### src/rtl/uni_s2b_decoder_pkg.sv
// uni_s2b_decoder_pkg: shared types and helpers for the unary stochastic-to-binary decoder.
// Revision: 1.0
`default_nettype none

package uni_pkg;

  typedef enum logic [1:0] {
    S2B_IDLE  = 2'd0,
    S2B_ACCUM = 2'd1,
    S2B_DONE  = 2'd2
  } s2b_state_t;

  function automatic int unsigned win_len(input int unsigned bitwidth);
    return 32'd1 << bitwidth;
  endfunction

endpackage

`default_nettype wire

### src/rtl/uni_s2b_decoder_if.sv
// uni_s2b_decoder_if: control, stream and result bundle of the stochastic-to-binary decoder.
// Revision: 1.0
`default_nettype none

interface uni_s2b_decoder_if #(
  parameter int BITWIDTH = 8
);

  logic                iClr;
  logic                iStart;
  logic                iBit;
  logic                iBitValid;
  logic                oBusy;
  logic                oValid;
  logic [BITWIDTH-1:0] oResult;
  logic                oSat;

  modport master (
    output iClr, iStart, iBit, iBitValid,
    input  oBusy, oValid, oResult, oSat
  );

  modport slave (
    input  iClr, iStart, iBit, iBitValid,
    output oBusy, oValid, oResult, oSat
  );

endinterface

`default_nettype wire

### src/rtl/uni_s2b_decoder_win_counter.sv
// s2b_win_counter: BITWIDTH+1-bit sample and ones counter pair for one decode window.
// Revision: 1.0
`default_nettype none

module s2b_win_counter
  import uni_pkg::*;
#(
  parameter int BITWIDTH = 8
) (
  input  logic              iClk,
  input  logic              iRstN,
  input  logic              clr,
  input  logic              en,
  input  logic              stream_bit,
  output logic [BITWIDTH:0] ones,
  output logic              full
);

  localparam logic [BITWIDTH:0] C_LAST = (BITWIDTH+1)'(win_len(BITWIDTH) - 1);

  logic [BITWIDTH:0] r_samples;
  logic [BITWIDTH:0] r_ones;

  always_ff @(posedge iClk or negedge iRstN) begin
    if (!iRstN) begin
      r_samples <= '0;
      r_ones    <= '0;
    end else if (clr) begin
      r_samples <= '0;
      r_ones    <= '0;
    end else if (en) begin
      r_samples <= r_samples + 1'b1;
      r_ones    <= r_ones + {{BITWIDTH{1'b0}}, stream_bit};
    end
  end

  assign ones = r_ones;
  // High on the edge that counts the final sample, so the window closes on that same edge.
  assign full = en && (r_samples == C_LAST);

endmodule

`default_nettype wire

### src/rtl/uni_s2b_decoder.sv
// uni_s2b_decoder: counts ones over 2^BITWIDTH valid unary samples and presents the binary value.
// Revision: 1.0
`default_nettype none

module uni_s2b_decoder
  import uni_pkg::*;
#(
  parameter int BITWIDTH = 8
) (
  input  logic                iClk,
  input  logic                iRstN,
  uni_s2b_decoder_if.slave    bus
);

  localparam logic [BITWIDTH:0] C_WIN = (BITWIDTH+1)'(win_len(BITWIDTH));

  s2b_state_t          r_state;
  logic                r_busy;
  logic                r_valid;
  logic [BITWIDTH-1:0] r_result;
  logic                r_sat;

  logic [BITWIDTH:0]   w_ones;
  logic                w_full;
  logic                w_cnt_en;
  logic                w_cnt_clr;

  assign w_cnt_en  = (r_state == S2B_ACCUM) && bus.iBitValid;
  assign w_cnt_clr = bus.iClr || (bus.iStart && (r_state != S2B_ACCUM));

  s2b_win_counter #(
    .BITWIDTH (BITWIDTH)
  ) u_win_counter (
    .iClk       (iClk),
    .iRstN      (iRstN),
    .clr        (w_cnt_clr),
    .en         (w_cnt_en),
    .stream_bit (bus.iBit),
    .ones       (w_ones),
    .full       (w_full)
  );

  always_ff @(posedge iClk or negedge iRstN) begin
    if (!iRstN) begin
      r_state  <= S2B_IDLE;
      r_busy   <= 1'b0;
      r_valid  <= 1'b0;
      r_result <= '0;
      r_sat    <= 1'b0;
    end else if (bus.iClr) begin
      r_state  <= S2B_IDLE;
      r_busy   <= 1'b0;
      r_valid  <= 1'b0;
      r_result <= '0;
      r_sat    <= 1'b0;
    end else begin
      r_valid <= 1'b0;
      case (r_state)
        S2B_IDLE: begin
          if (bus.iStart) begin
            r_state <= S2B_ACCUM;
            r_busy  <= 1'b1;
          end
        end
        S2B_ACCUM: begin
          if (w_full) begin
            r_state <= S2B_DONE;
            r_busy  <= 1'b0;
          end
        end
        S2B_DONE: begin
          // A full window of ones does not fit in BITWIDTH bits; clamp and flag it.
          r_valid  <= 1'b1;
          r_result <= w_ones[BITWIDTH] ? '1 : w_ones[BITWIDTH-1:0];
          r_sat    <= (w_ones == C_WIN);
          if (bus.iStart) begin
            r_state <= S2B_ACCUM;
            r_busy  <= 1'b1;
          end else begin
            r_state <= S2B_IDLE;
          end
        end
        default: begin
          r_state <= S2B_IDLE;
          r_busy  <= 1'b0;
        end
      endcase
    end
  end

  assign bus.oBusy   = r_busy;
  assign bus.oValid  = r_valid;
  assign bus.oResult = r_result;
  assign bus.oSat    = r_sat;

endmodule

`default_nettype wire

### src/flat_wrapper.sv
// flat-port wrapper written by rule: the top's interface ports become plain ports
module uni_s2b_decoder_flat import uni_pkg::*;
#(
  parameter int BITWIDTH = 8
)
  (iClk, iRstN, bus_iClr, bus_iStart, bus_iBit, bus_iBitValid, bus_oBusy, bus_oValid, bus_oResult, bus_oSat);
  uni_s2b_decoder_if #(.BITWIDTH(BITWIDTH)) bus_i ();
  input  logic iClk;
  input  logic iRstN;
  input wire logic [$bits(bus_i.iClr)-1:0] bus_iClr;
  input wire logic [$bits(bus_i.iStart)-1:0] bus_iStart;
  input wire logic [$bits(bus_i.iBit)-1:0] bus_iBit;
  input wire logic [$bits(bus_i.iBitValid)-1:0] bus_iBitValid;
  output wire logic [$bits(bus_i.oBusy)-1:0] bus_oBusy;
  output wire logic [$bits(bus_i.oValid)-1:0] bus_oValid;
  output wire logic [$bits(bus_i.oResult)-1:0] bus_oResult;
  output wire logic [$bits(bus_i.oSat)-1:0] bus_oSat;
  assign bus_i.iClr = bus_iClr;
  assign bus_i.iStart = bus_iStart;
  assign bus_i.iBit = bus_iBit;
  assign bus_i.iBitValid = bus_iBitValid;
  assign bus_oBusy = bus_i.oBusy;
  assign bus_oValid = bus_i.oValid;
  assign bus_oResult = bus_i.oResult;
  assign bus_oSat = bus_i.oSat;
  uni_s2b_decoder #(.BITWIDTH(BITWIDTH)) u_core (.iClk(iClk), .iRstN(iRstN), .bus(bus_i));
endmodule
### config.mk
export PLATFORM = ihp-sg13g2
export DESIGN_NAME = uni_s2b_decoder_flat
export DESIGN_NICKNAME = d
export VERILOG_FILES = /design/src/rtl/uni_s2b_decoder_pkg.sv /design/src/rtl/uni_s2b_decoder_if.sv /design/src/rtl/uni_s2b_decoder_win_counter.sv /design/src/rtl/uni_s2b_decoder.sv /design/src/flat_wrapper.sv
export SDC_FILE = /design/constraint.sdc
export NUM_CORES = 1
export LEC_CHECK = 0
export BUFFER_PORTS_ARGS = -buffer_cell sg13g2_buf_4
export CAP_MARGIN = 0
export CORE_MARGIN = 17
export CORE_UTILIZATION = 29
export CTS_BUF_LIST = sg13g2_buf_2
export DETAILED_ROUTE_END_ITERATION = 7
export GPL_TIMING_DRIVEN = 0
export HOLD_SLACK_MARGIN = 0.12
export PLACE_DENSITY = 0.44
export SLEW_MARGIN = 20
export SYNTH_ARGS = -nofsm -noshare
export SYNTH_HDL_FRONTEND = slang
export SYNTH_SLANG_ARGS = --single-unit
### constraint.sdc
create_clock -name iClk -period 2.4 [get_ports iClk]
set_clock_uncertainty 0.2 [all_clocks]
set_input_delay 0.48 -clock iClk [delete_from_list [all_inputs] [get_ports iClk]]
set_output_delay 0.48 -clock iClk [all_outputs]
set_load 0.005 [all_outputs]
==> results.md, run 1 <==
- Part of the Yosys area used for sequential elements: 0.563
- Final hold slack: 0.120 ns
- CTS Hold Bufs: 0
- Class of the worst hold path: reg -> reg
- Setup violators final: 0
- Sw frac: 0.153
- DR WL/cell: 24.1 um
- TritonCTS buffer count: 9
- Syn Std Cell Area: between 2000 and 3000 um^2
- Status: finished clean
- Design Power: 934 uW
- Fillcell total: 601
- GRT Util Overall: 0.0426
- Die H: 130 um
- Critical Path Fanout Max: 8
- Total gr overflow: 0
- TritonCTS clock tree: done
- PwrDens: 302 nW/um^2
- Sequential power share: 0.752
- Num Clock Sinks: 31
- Reg area: 1520 um^2
- Switch Pwr: about 140 uW
- Crit path arrival time: 1.64 ns
- Critical Path Start Type: flop
- Reg2reg setup slack: 0.69 ns
- Post-CTS Setup Bufs: 0
- Fin Setup TNS: 0 ns
- Required time worst endpoint: 2.33 ns
- Area Overhead vs Synth: 14.5%
- Die width: approximately 130 um
- Final Critical Period: 1.71 ns
- Internal power: 791 uW
- Crit-path cells: nand2b_1 -> buf_4 -> buf_1 -> a21o_1 -> buf_2 -> buf_1 -> buf_4 -> buf_1 -> nor2_1
- CP max-delay cell: dfrbpq_1
- 1st-pass router iterations: 4
- Port bufs: 16
- Crit Path Class: reg -> reg
- DP Wirelength: 3.50 mm
- Pre-CTS WS: 0.670 ns
- Post-synth cell types: 23
- Residual DRC count: 0
- Leak pwr: approximately 380 nW
- Mapped Cells: 154
- Area of the core: 9070 um^2
- GPL Wtd Cong: 0.466
- Via count: approximately 1,100
- Clock Pin Slew Worst Setup and Hold Paths: roughly 0.050 ns
- Effective utilization at floorplan: 0.298
- Mapped Nets: 160
- Slew margin rel.: 0.880
- Layout cell share with drive strength beyond 1: 0.163
- Clk buf depth: 2
- Crit-path most repeated cell: buf_1
- Vias in the first global route: 1,211
- Syn avg cell area: 17.5 um^2
- Final Core Density: 0.341
- Area of the die: 17,000 um^2
- Peak supply drop: 1960 uV
- Fmax: roughly 600 MHz
- Clock Latency Late Sink: 0.25 ns
- Num rows: 25
- Worst-margin pin slew: 0.301 ns
- Comb pwr share: 0.043
- Final #Nets: approximately 200
- Commonest non-fill, non-tap cell in the layout: dfrbpq_1
- Clk root buf: buf_2
- Final Hold Viols: 0
- Antenna violations before repair: 0
- Post-CTS Resized: 0
- Final WL: 4.58 mm
- Area of the multi-input gates: around 1100 um^2
- Max Cap Violations: 0
- RSZ-0062 raised after global routing: no
- Max-fanout violation count: 0
- Initial DRC count: 84
- Tapcells: 0
- Io pins: 17
- #FFs+latches synth: 31
- Via/cell ratio: around 5.9
- Clock power share: 0.204
- CTS H-tree depth: 3
- Post-route ant nets: 0
- Final setup margin: 0.693 ns
- Final Cycle Share: 0.711
- Commonest cells after routing, fill and taps aside: dfrbpq_1, nor2_1, nor3_1
- Yosys warns: 1
- Slew Limit Fails: 0
- Setup crit end kind: flop
- # diodes: 0
- First-pass GRT wire length: 7.68 mm
- Largest net degree at the start of global routing: 9
- CP peak stage delay: 0.25 ns
## sequential cells by signal (all words and copies together) (netlist names)
register and cells:
u_core.bus.oBusy 1, u_core.bus.oResult 8, u_core.bus.oSat 1, u_core.bus.oValid 1, u_core.r_state 2, u_core.u_win_counter.ones 9, u_core.u_win_counter.r_samples 9
## metal layers
metal | track usage | part of all wire | routed length (um)
Metal3 | 0.0659 | 0.47 | 2160
Metal4 | 0 | 0.012 | 53
Metal2 | 0.110 | 0.52 | 2370
Metal5 | 0 | 0 | 0
## kinds of logic (layout without fill, tap and decap cells)
kind of cell,Yosys count,after routing,synth area share
buf+inv,14,50,0.0403
compound gates,7,7,0.0269
xor+xnor,17,17,0.0914
flops,31,31,0.563
simple gates,85,85,0.279
## final timing paths
kind | from | to | depth (start not counted)
min | u_core.bus.oResult[2] | u_core.bus.oResult[2] | 2
min in group asynchronous | iRstN | u_core.r_state[1] | 1
max in group asynchronous | iRstN | u_core.u_win_counter.ones[8] | 3
max | u_core.r_state[1] | u_core.u_win_counter.r_samples[0] | 9
max reg2reg | u_core.r_state[1] | u_core.u_win_counter.r_samples[0] | 9
min reg2reg | u_core.bus.oResult[2] | u_core.bus.oResult[2] | 2
## cell usage after synthesis, drive strengths merged
master  count  area [um^2]
a21o        2         25.4
a21oi       1         9.07
a22oi       1         10.8
and2        2         18.1
buf         8         76.2
dfrbpq     31         1520
inv         6         32.7
nand2       4         29.0
nand2b      3         27.2
nand3       8         72.6
nand3b      1         12.7
nand4       2         21.8
nor2       29          210
nor2b       4         36.3
nor3       22          200
nor4        9          109
o21ai       3         27.2
or4         1         16.3
xnor2      13          189
xor2        4         58.1
## metrics by stage
stage	instance area, um^2	std cells
after floorplan	2700	154
after global placement	2930	170
after detailed placement	3000	180
after CTS	3090	190
after global routing	3090	190
final	3090	190
## layout make-up
class | count | area share
timing repair buffer | 26 | 0.0986
clock buffer | 9 | 0.0264
buffer | 8 | 0.0246
sequential | 31 | 0.491
inverter | 6 | 0.0106
clock inverter | 1 | 0.00176
multi-input combinational | 109 | 0.347
## power by group through the flow
stage               clock network [mW]  registers (mW)  logic (mW)
finish                           0.191           0.703      0.0405
global route                     0.225           0.701      0.0457
CTS                              0.200           0.702      0.0419
detailed placement                   0           0.713      0.0418
global placement                     0           0.713      0.0375
floorplan                            0           0.713      0.0188
## worst max-delay path, delay by kind of cell (launching register included)
| family | cells | cell delay [ns] |
|---|---|---|
| AOI/OAI and AO/OA | 1 | 0.14 |
| and+or+nand+nor | 2 | 0.18 |
| DFF | 1 | 0.25 |
| buffers and inverters | 6 | 0.82 |
Power figures use the tool's default switching activity.
==> run 2, diff against run 1 <==
--- a/config.mk
+++ b/config.mk
@@ -5,6 +5,7 @@
 export SDC_FILE = /design/constraint.sdc
 export NUM_CORES = 1
 export LEC_CHECK = 0
+export ABC_AREA = 1
 export BUFFER_PORTS_ARGS = -buffer_cell sg13g2_buf_4
 export CAP_MARGIN = 0
 export CORE_MARGIN = 17
@@ -13,7 +14,7 @@
 export DETAILED_ROUTE_END_ITERATION = 7
 export GPL_TIMING_DRIVEN = 0
 export HOLD_SLACK_MARGIN = 0.12
-export PLACE_DENSITY = 0.44
+export PLACE_DENSITY = 0.45
 export SLEW_MARGIN = 20
 export SYNTH_ARGS = -nofsm -noshare
 export SYNTH_HDL_FRONTEND = slang
==> constraint.sdc (replaced) <==
create_clock -name iClk -period 1.5 [get_ports iClk]
set_clock_uncertainty 0.2 [all_clocks]
set_input_delay 0.3 -clock iClk [delete_from_list [all_inputs] [get_ports iClk]]
set_output_delay 0.3 -clock iClk [all_outputs]
set_load 0.005 [all_outputs]
==> run 2 against run 1 <==
  * Clock-buffer cell count unchanged
  * Final cell count increased by 20%
  * First-iteration DRC count decreased by 32%
  * Synthesized cell count increased by 12%
  * Design area increased by 8.8%
  * Worst setup slack got worse by 0.63 ns
  * Routed wire length increased by 11%
  * Register-to-register slack got worse by 0.51 ns
==> results.md, run 2 <==
- GRT Util Overall: 0.0448 (was 0.0426)
- Finished Layout Cells: 228 (was 190)
- PwrDens: 469 nW/um^2 (was 302 nW/um^2)
- Effective utilization at floorplan: 0.309 (was 0.298)
- Residual DRC count: 0 (unchanged)
- Commonest non-fill, non-tap cell in the layout: dfrbpq_1 (unchanged)
- Leak pwr: 343 nW (was 384 nW)
- DP Wirelength: 3.62 mm (was 3.50 mm)
- Most numerous cell in the Yosys netlist: dfrbpq_1 (unchanged)
- Hold Crit Start: u_core.bus.oResult[3] (was u_core.bus.oResult[2])
- Critical R2R Launch: u_core.r_state[1] (unchanged)
- Slew margin rel.: 0.891 (was 0.880)
- RSZ-0062 raised after global routing: no (unchanged)
- Class of the worst hold path: reg -> reg (unchanged)
- Crit path arrival time: 1.35 ns (was 1.64 ns)
- Syn Std Cell Area: 2680 um^2 (was 2700 um^2)
- Critical Path Start Type: input pin (was flop)
- Placed cell count: 198 (was 180)
- Area Overhead vs Synth: 25.5% (was 14.5%)
- Num Clock Sinks: 31 (unchanged)
- Setup crit end kind: flop (unchanged)
- Io pins: 17 (unchanged)
- Synth cell count leaders: dfrbpq_1, inv_1, o21ai_1 (was dfrbpq_1, nor2_1, nor3_1)
- Clock Latency Late Sink: 0.25 ns (about the same)
- Post-synth cell types: 18 (was 23)
- Most area-consuming cells after synthesis: dfrbpq_1, o21ai_1, nor3_1 (was dfrbpq_1, nor2_1, nor3_1)
- Port bufs: 16 (unchanged)
- First-pass GRT wire length: 8.22 mm (was 7.68 mm)
- DR WL/cell: 22.2 um (was 24.1 um)
- Num rows: 24 (was 25)
- Worst-margin pin slew: 0.274 ns (was 0.301 ns)
- Final WL: 5.06 mm (was 4.58 mm)
- Clk buf depth: 2 (unchanged)
- Fmax: 694 MHz
- GPL Wtd Cong: 0.458 (was 0.466)
- Setup violators final: 0 (unchanged)
- Commonest cells after routing, fill and taps aside: dfrbpq_1, inv_1, o21ai_1 (was dfrbpq_1, nor2_1, nor3_1)
- Final Critical Period: between 1 and 1.5 ns
- Main synth FF type: dfrbpq_1 (unchanged)
- Final #Nets: 235 (was 197)
- Final Cycle Share: 0.961
- Tapcells: 0 (unchanged)
- Top cell type's share of synthesized area: 0.567 (was 0.563)
- Final Hold Viols: 0 (unchanged)
- Required time worst endpoint: 1.41 ns (was 2.33 ns)
- Largest net degree at the start of global routing: 9 (unchanged)
- Crit path from: bus_iStart (was u_core.r_state[1])
- 1st-pass router iterations: 4 (unchanged)
- Initial DRC count: 57 (was 84)
- Status: finished clean (unchanged)
- Area of the die: 16,900 um^2 (was 17,000 um^2)
- CTS H-tree depth: 3 (unchanged)
- # diodes: 0 (unchanged)
- Fin Setup TNS: 0 ns (unchanged)
- Post-route ant nets: 0 (unchanged)
- Fillcell total: 572 (was 601)
- Die width: 130 um (about the same)
- Total gr overflow: 0 (unchanged)
- Yosys warns: 1 (unchanged)
- Via count: 1,320 (was 1,129)
- Mapped Cells: 173 (was 154)
- Antenna violations before repair: 0 (unchanged)
- Max Cap Violations: 0 (unchanged)
- #FFs+latches synth: 31 (unchanged)
- TritonCTS clock tree: done (unchanged)
- Part of the Yosys area used for sequential elements: 0.567 (was 0.563)
- Reg area: 1520 um^2 (unchanged)
- Vias in the first global route: 1,354 (was 1,211)
- Critical Path Fanout Max: 8 (unchanged)
- Layout cell share with drive strength beyond 1: 0.158 (was 0.163)
- Clock Pin Slew Worst Setup and Hold Paths: 0.05 ns (about the same)
- Mapped Nets: 179 (was 160)
- Peak supply drop: 3970 uV (was 1960 uV)
- Crit Path Class: in -> reg (was reg -> reg)
- Syn avg cell area: 15.5 um^2 (was 17.5 um^2)
- Die H: 130 um (about the same)
- Max-fanout violation count: 0 (unchanged)
- Area of the multi-input gates: 976 um^2 (was 1070 um^2)
- Leading area contributor after synthesis: dfrbpq_1 (unchanged)
- TritonCTS buffer count: 9 (unchanged)
- Clk root buf: buf_2 (unchanged)
- Slew Limit Fails: 0 (unchanged)
- Area of the core: 8670 um^2 (was 9070 um^2)
- Via/cell ratio: 5.79 (was 5.94)
## run 2: cell count changes in the layout (fill, tap and decap cells not counted), sizes merged, moves of 7 or more
cell,previous run,this run
inv,7,29
o21ai,3,21
dlygate4sd3,0,16
nand2,4,20
xnor2,13,0
nor2,29,22
nor4,9,2
## run 2: timing repair
item                                   in CTS  in global routing
setup buffers                               0                  4
hold buffers                               16                  0
setup endpoints to repair                   0                  7
endpoints found under the hold margin      15                  0
resized for setup                           0                  1
## run 2: report_power, final
part           internal [mW]  switching (mW)  total, mW
Clock                  0.119           0.184      0.303
Sequential              1.15          0.0143       1.16
Combinational         0.0503          0.0632      0.113
## run 2: kinds of logic (layout without fill, tap and decap cells)
| family | after synthesis | count (layout) | synth area share |
|---|---|---|---|
| AOI/OAI and AO/OA | 28 | 28 | 0.0948 |
| DFF | 31 | 31 | 0.567 |
| and+or+nand+nor | 82 | 82 | 0.264 |
| buffers and inverters | 31 | 86 | 0.0691 |
| xor gates and xnor gates | 1 | 1 | 0.00542 |
## run 2: metal layers
| metal | track usage | vias to the layer above | wire length [um] |
|---|---|---|---|
| Metal1 | - | 699 | - |
| Metal2 | 0.118 | 595 | 2810 |
| Metal3 | 0.0680 | 26 | 2110 |
| Metal4 | 0 | 0 | 146 |
| Metal5 | 0 | - | 0 |
## run 2: cell type report
class,count,area share
Inverter,28,0.0485
Clock buffer,9,0.0243
Sequential cell,31,0.451
Multi-Input combinational cell,111,0.290
Clock inverter,1,0.00162
Timing Repair Buffer,45,0.177
Buffer,3,0.00647
## run 2: worst paths after layout
| path | endpoint | slack, ns | cells past startpoint |
|---|---|---|---|
| max | u_core.u_win_counter.r_samples[2] | 0.06 | 7 |
| min | u_core.bus.oResult[3] | 0.12 | 2 |
| max reg2reg | u_core.u_win_counter.r_samples[7] | 0.18 | 9 |
| min reg2reg | u_core.bus.oResult[3] | 0.12 | 2 |
| max in group asynchronous | u_core.bus.oResult[2] | 0.63 | 3 |
| min in group asynchronous | u_core.u_win_counter.r_samples[4] | 0.41 | 3 |
## run 2: metrics by stage
stage	total power, mW	hold WS (ns)	area, um^2	setup WS [ns]	utilization
final	1.58	0.116	3360	0.0585	0.388
after global routing	1.64	0.135	3360	0.0101	0.388
after CTS	1.58	0.121	3330	0.0110	0.384
after detailed placement	1.27	0.0893	2980	0.0305	0.344
after global placement	1.26	0.0868	2910	0.0153	0.336
after floorplan	1.22	0.0736	2680	0.283	-
## run 2: critical path, stage by stage
cell and delay, ns:
dlygate4sd3_1 0.37, buf_4 0.09, o21ai_1 0.07, nand2_2 0.12
buf_1 0.11, buf_1 0.17, nor3_1 0.13
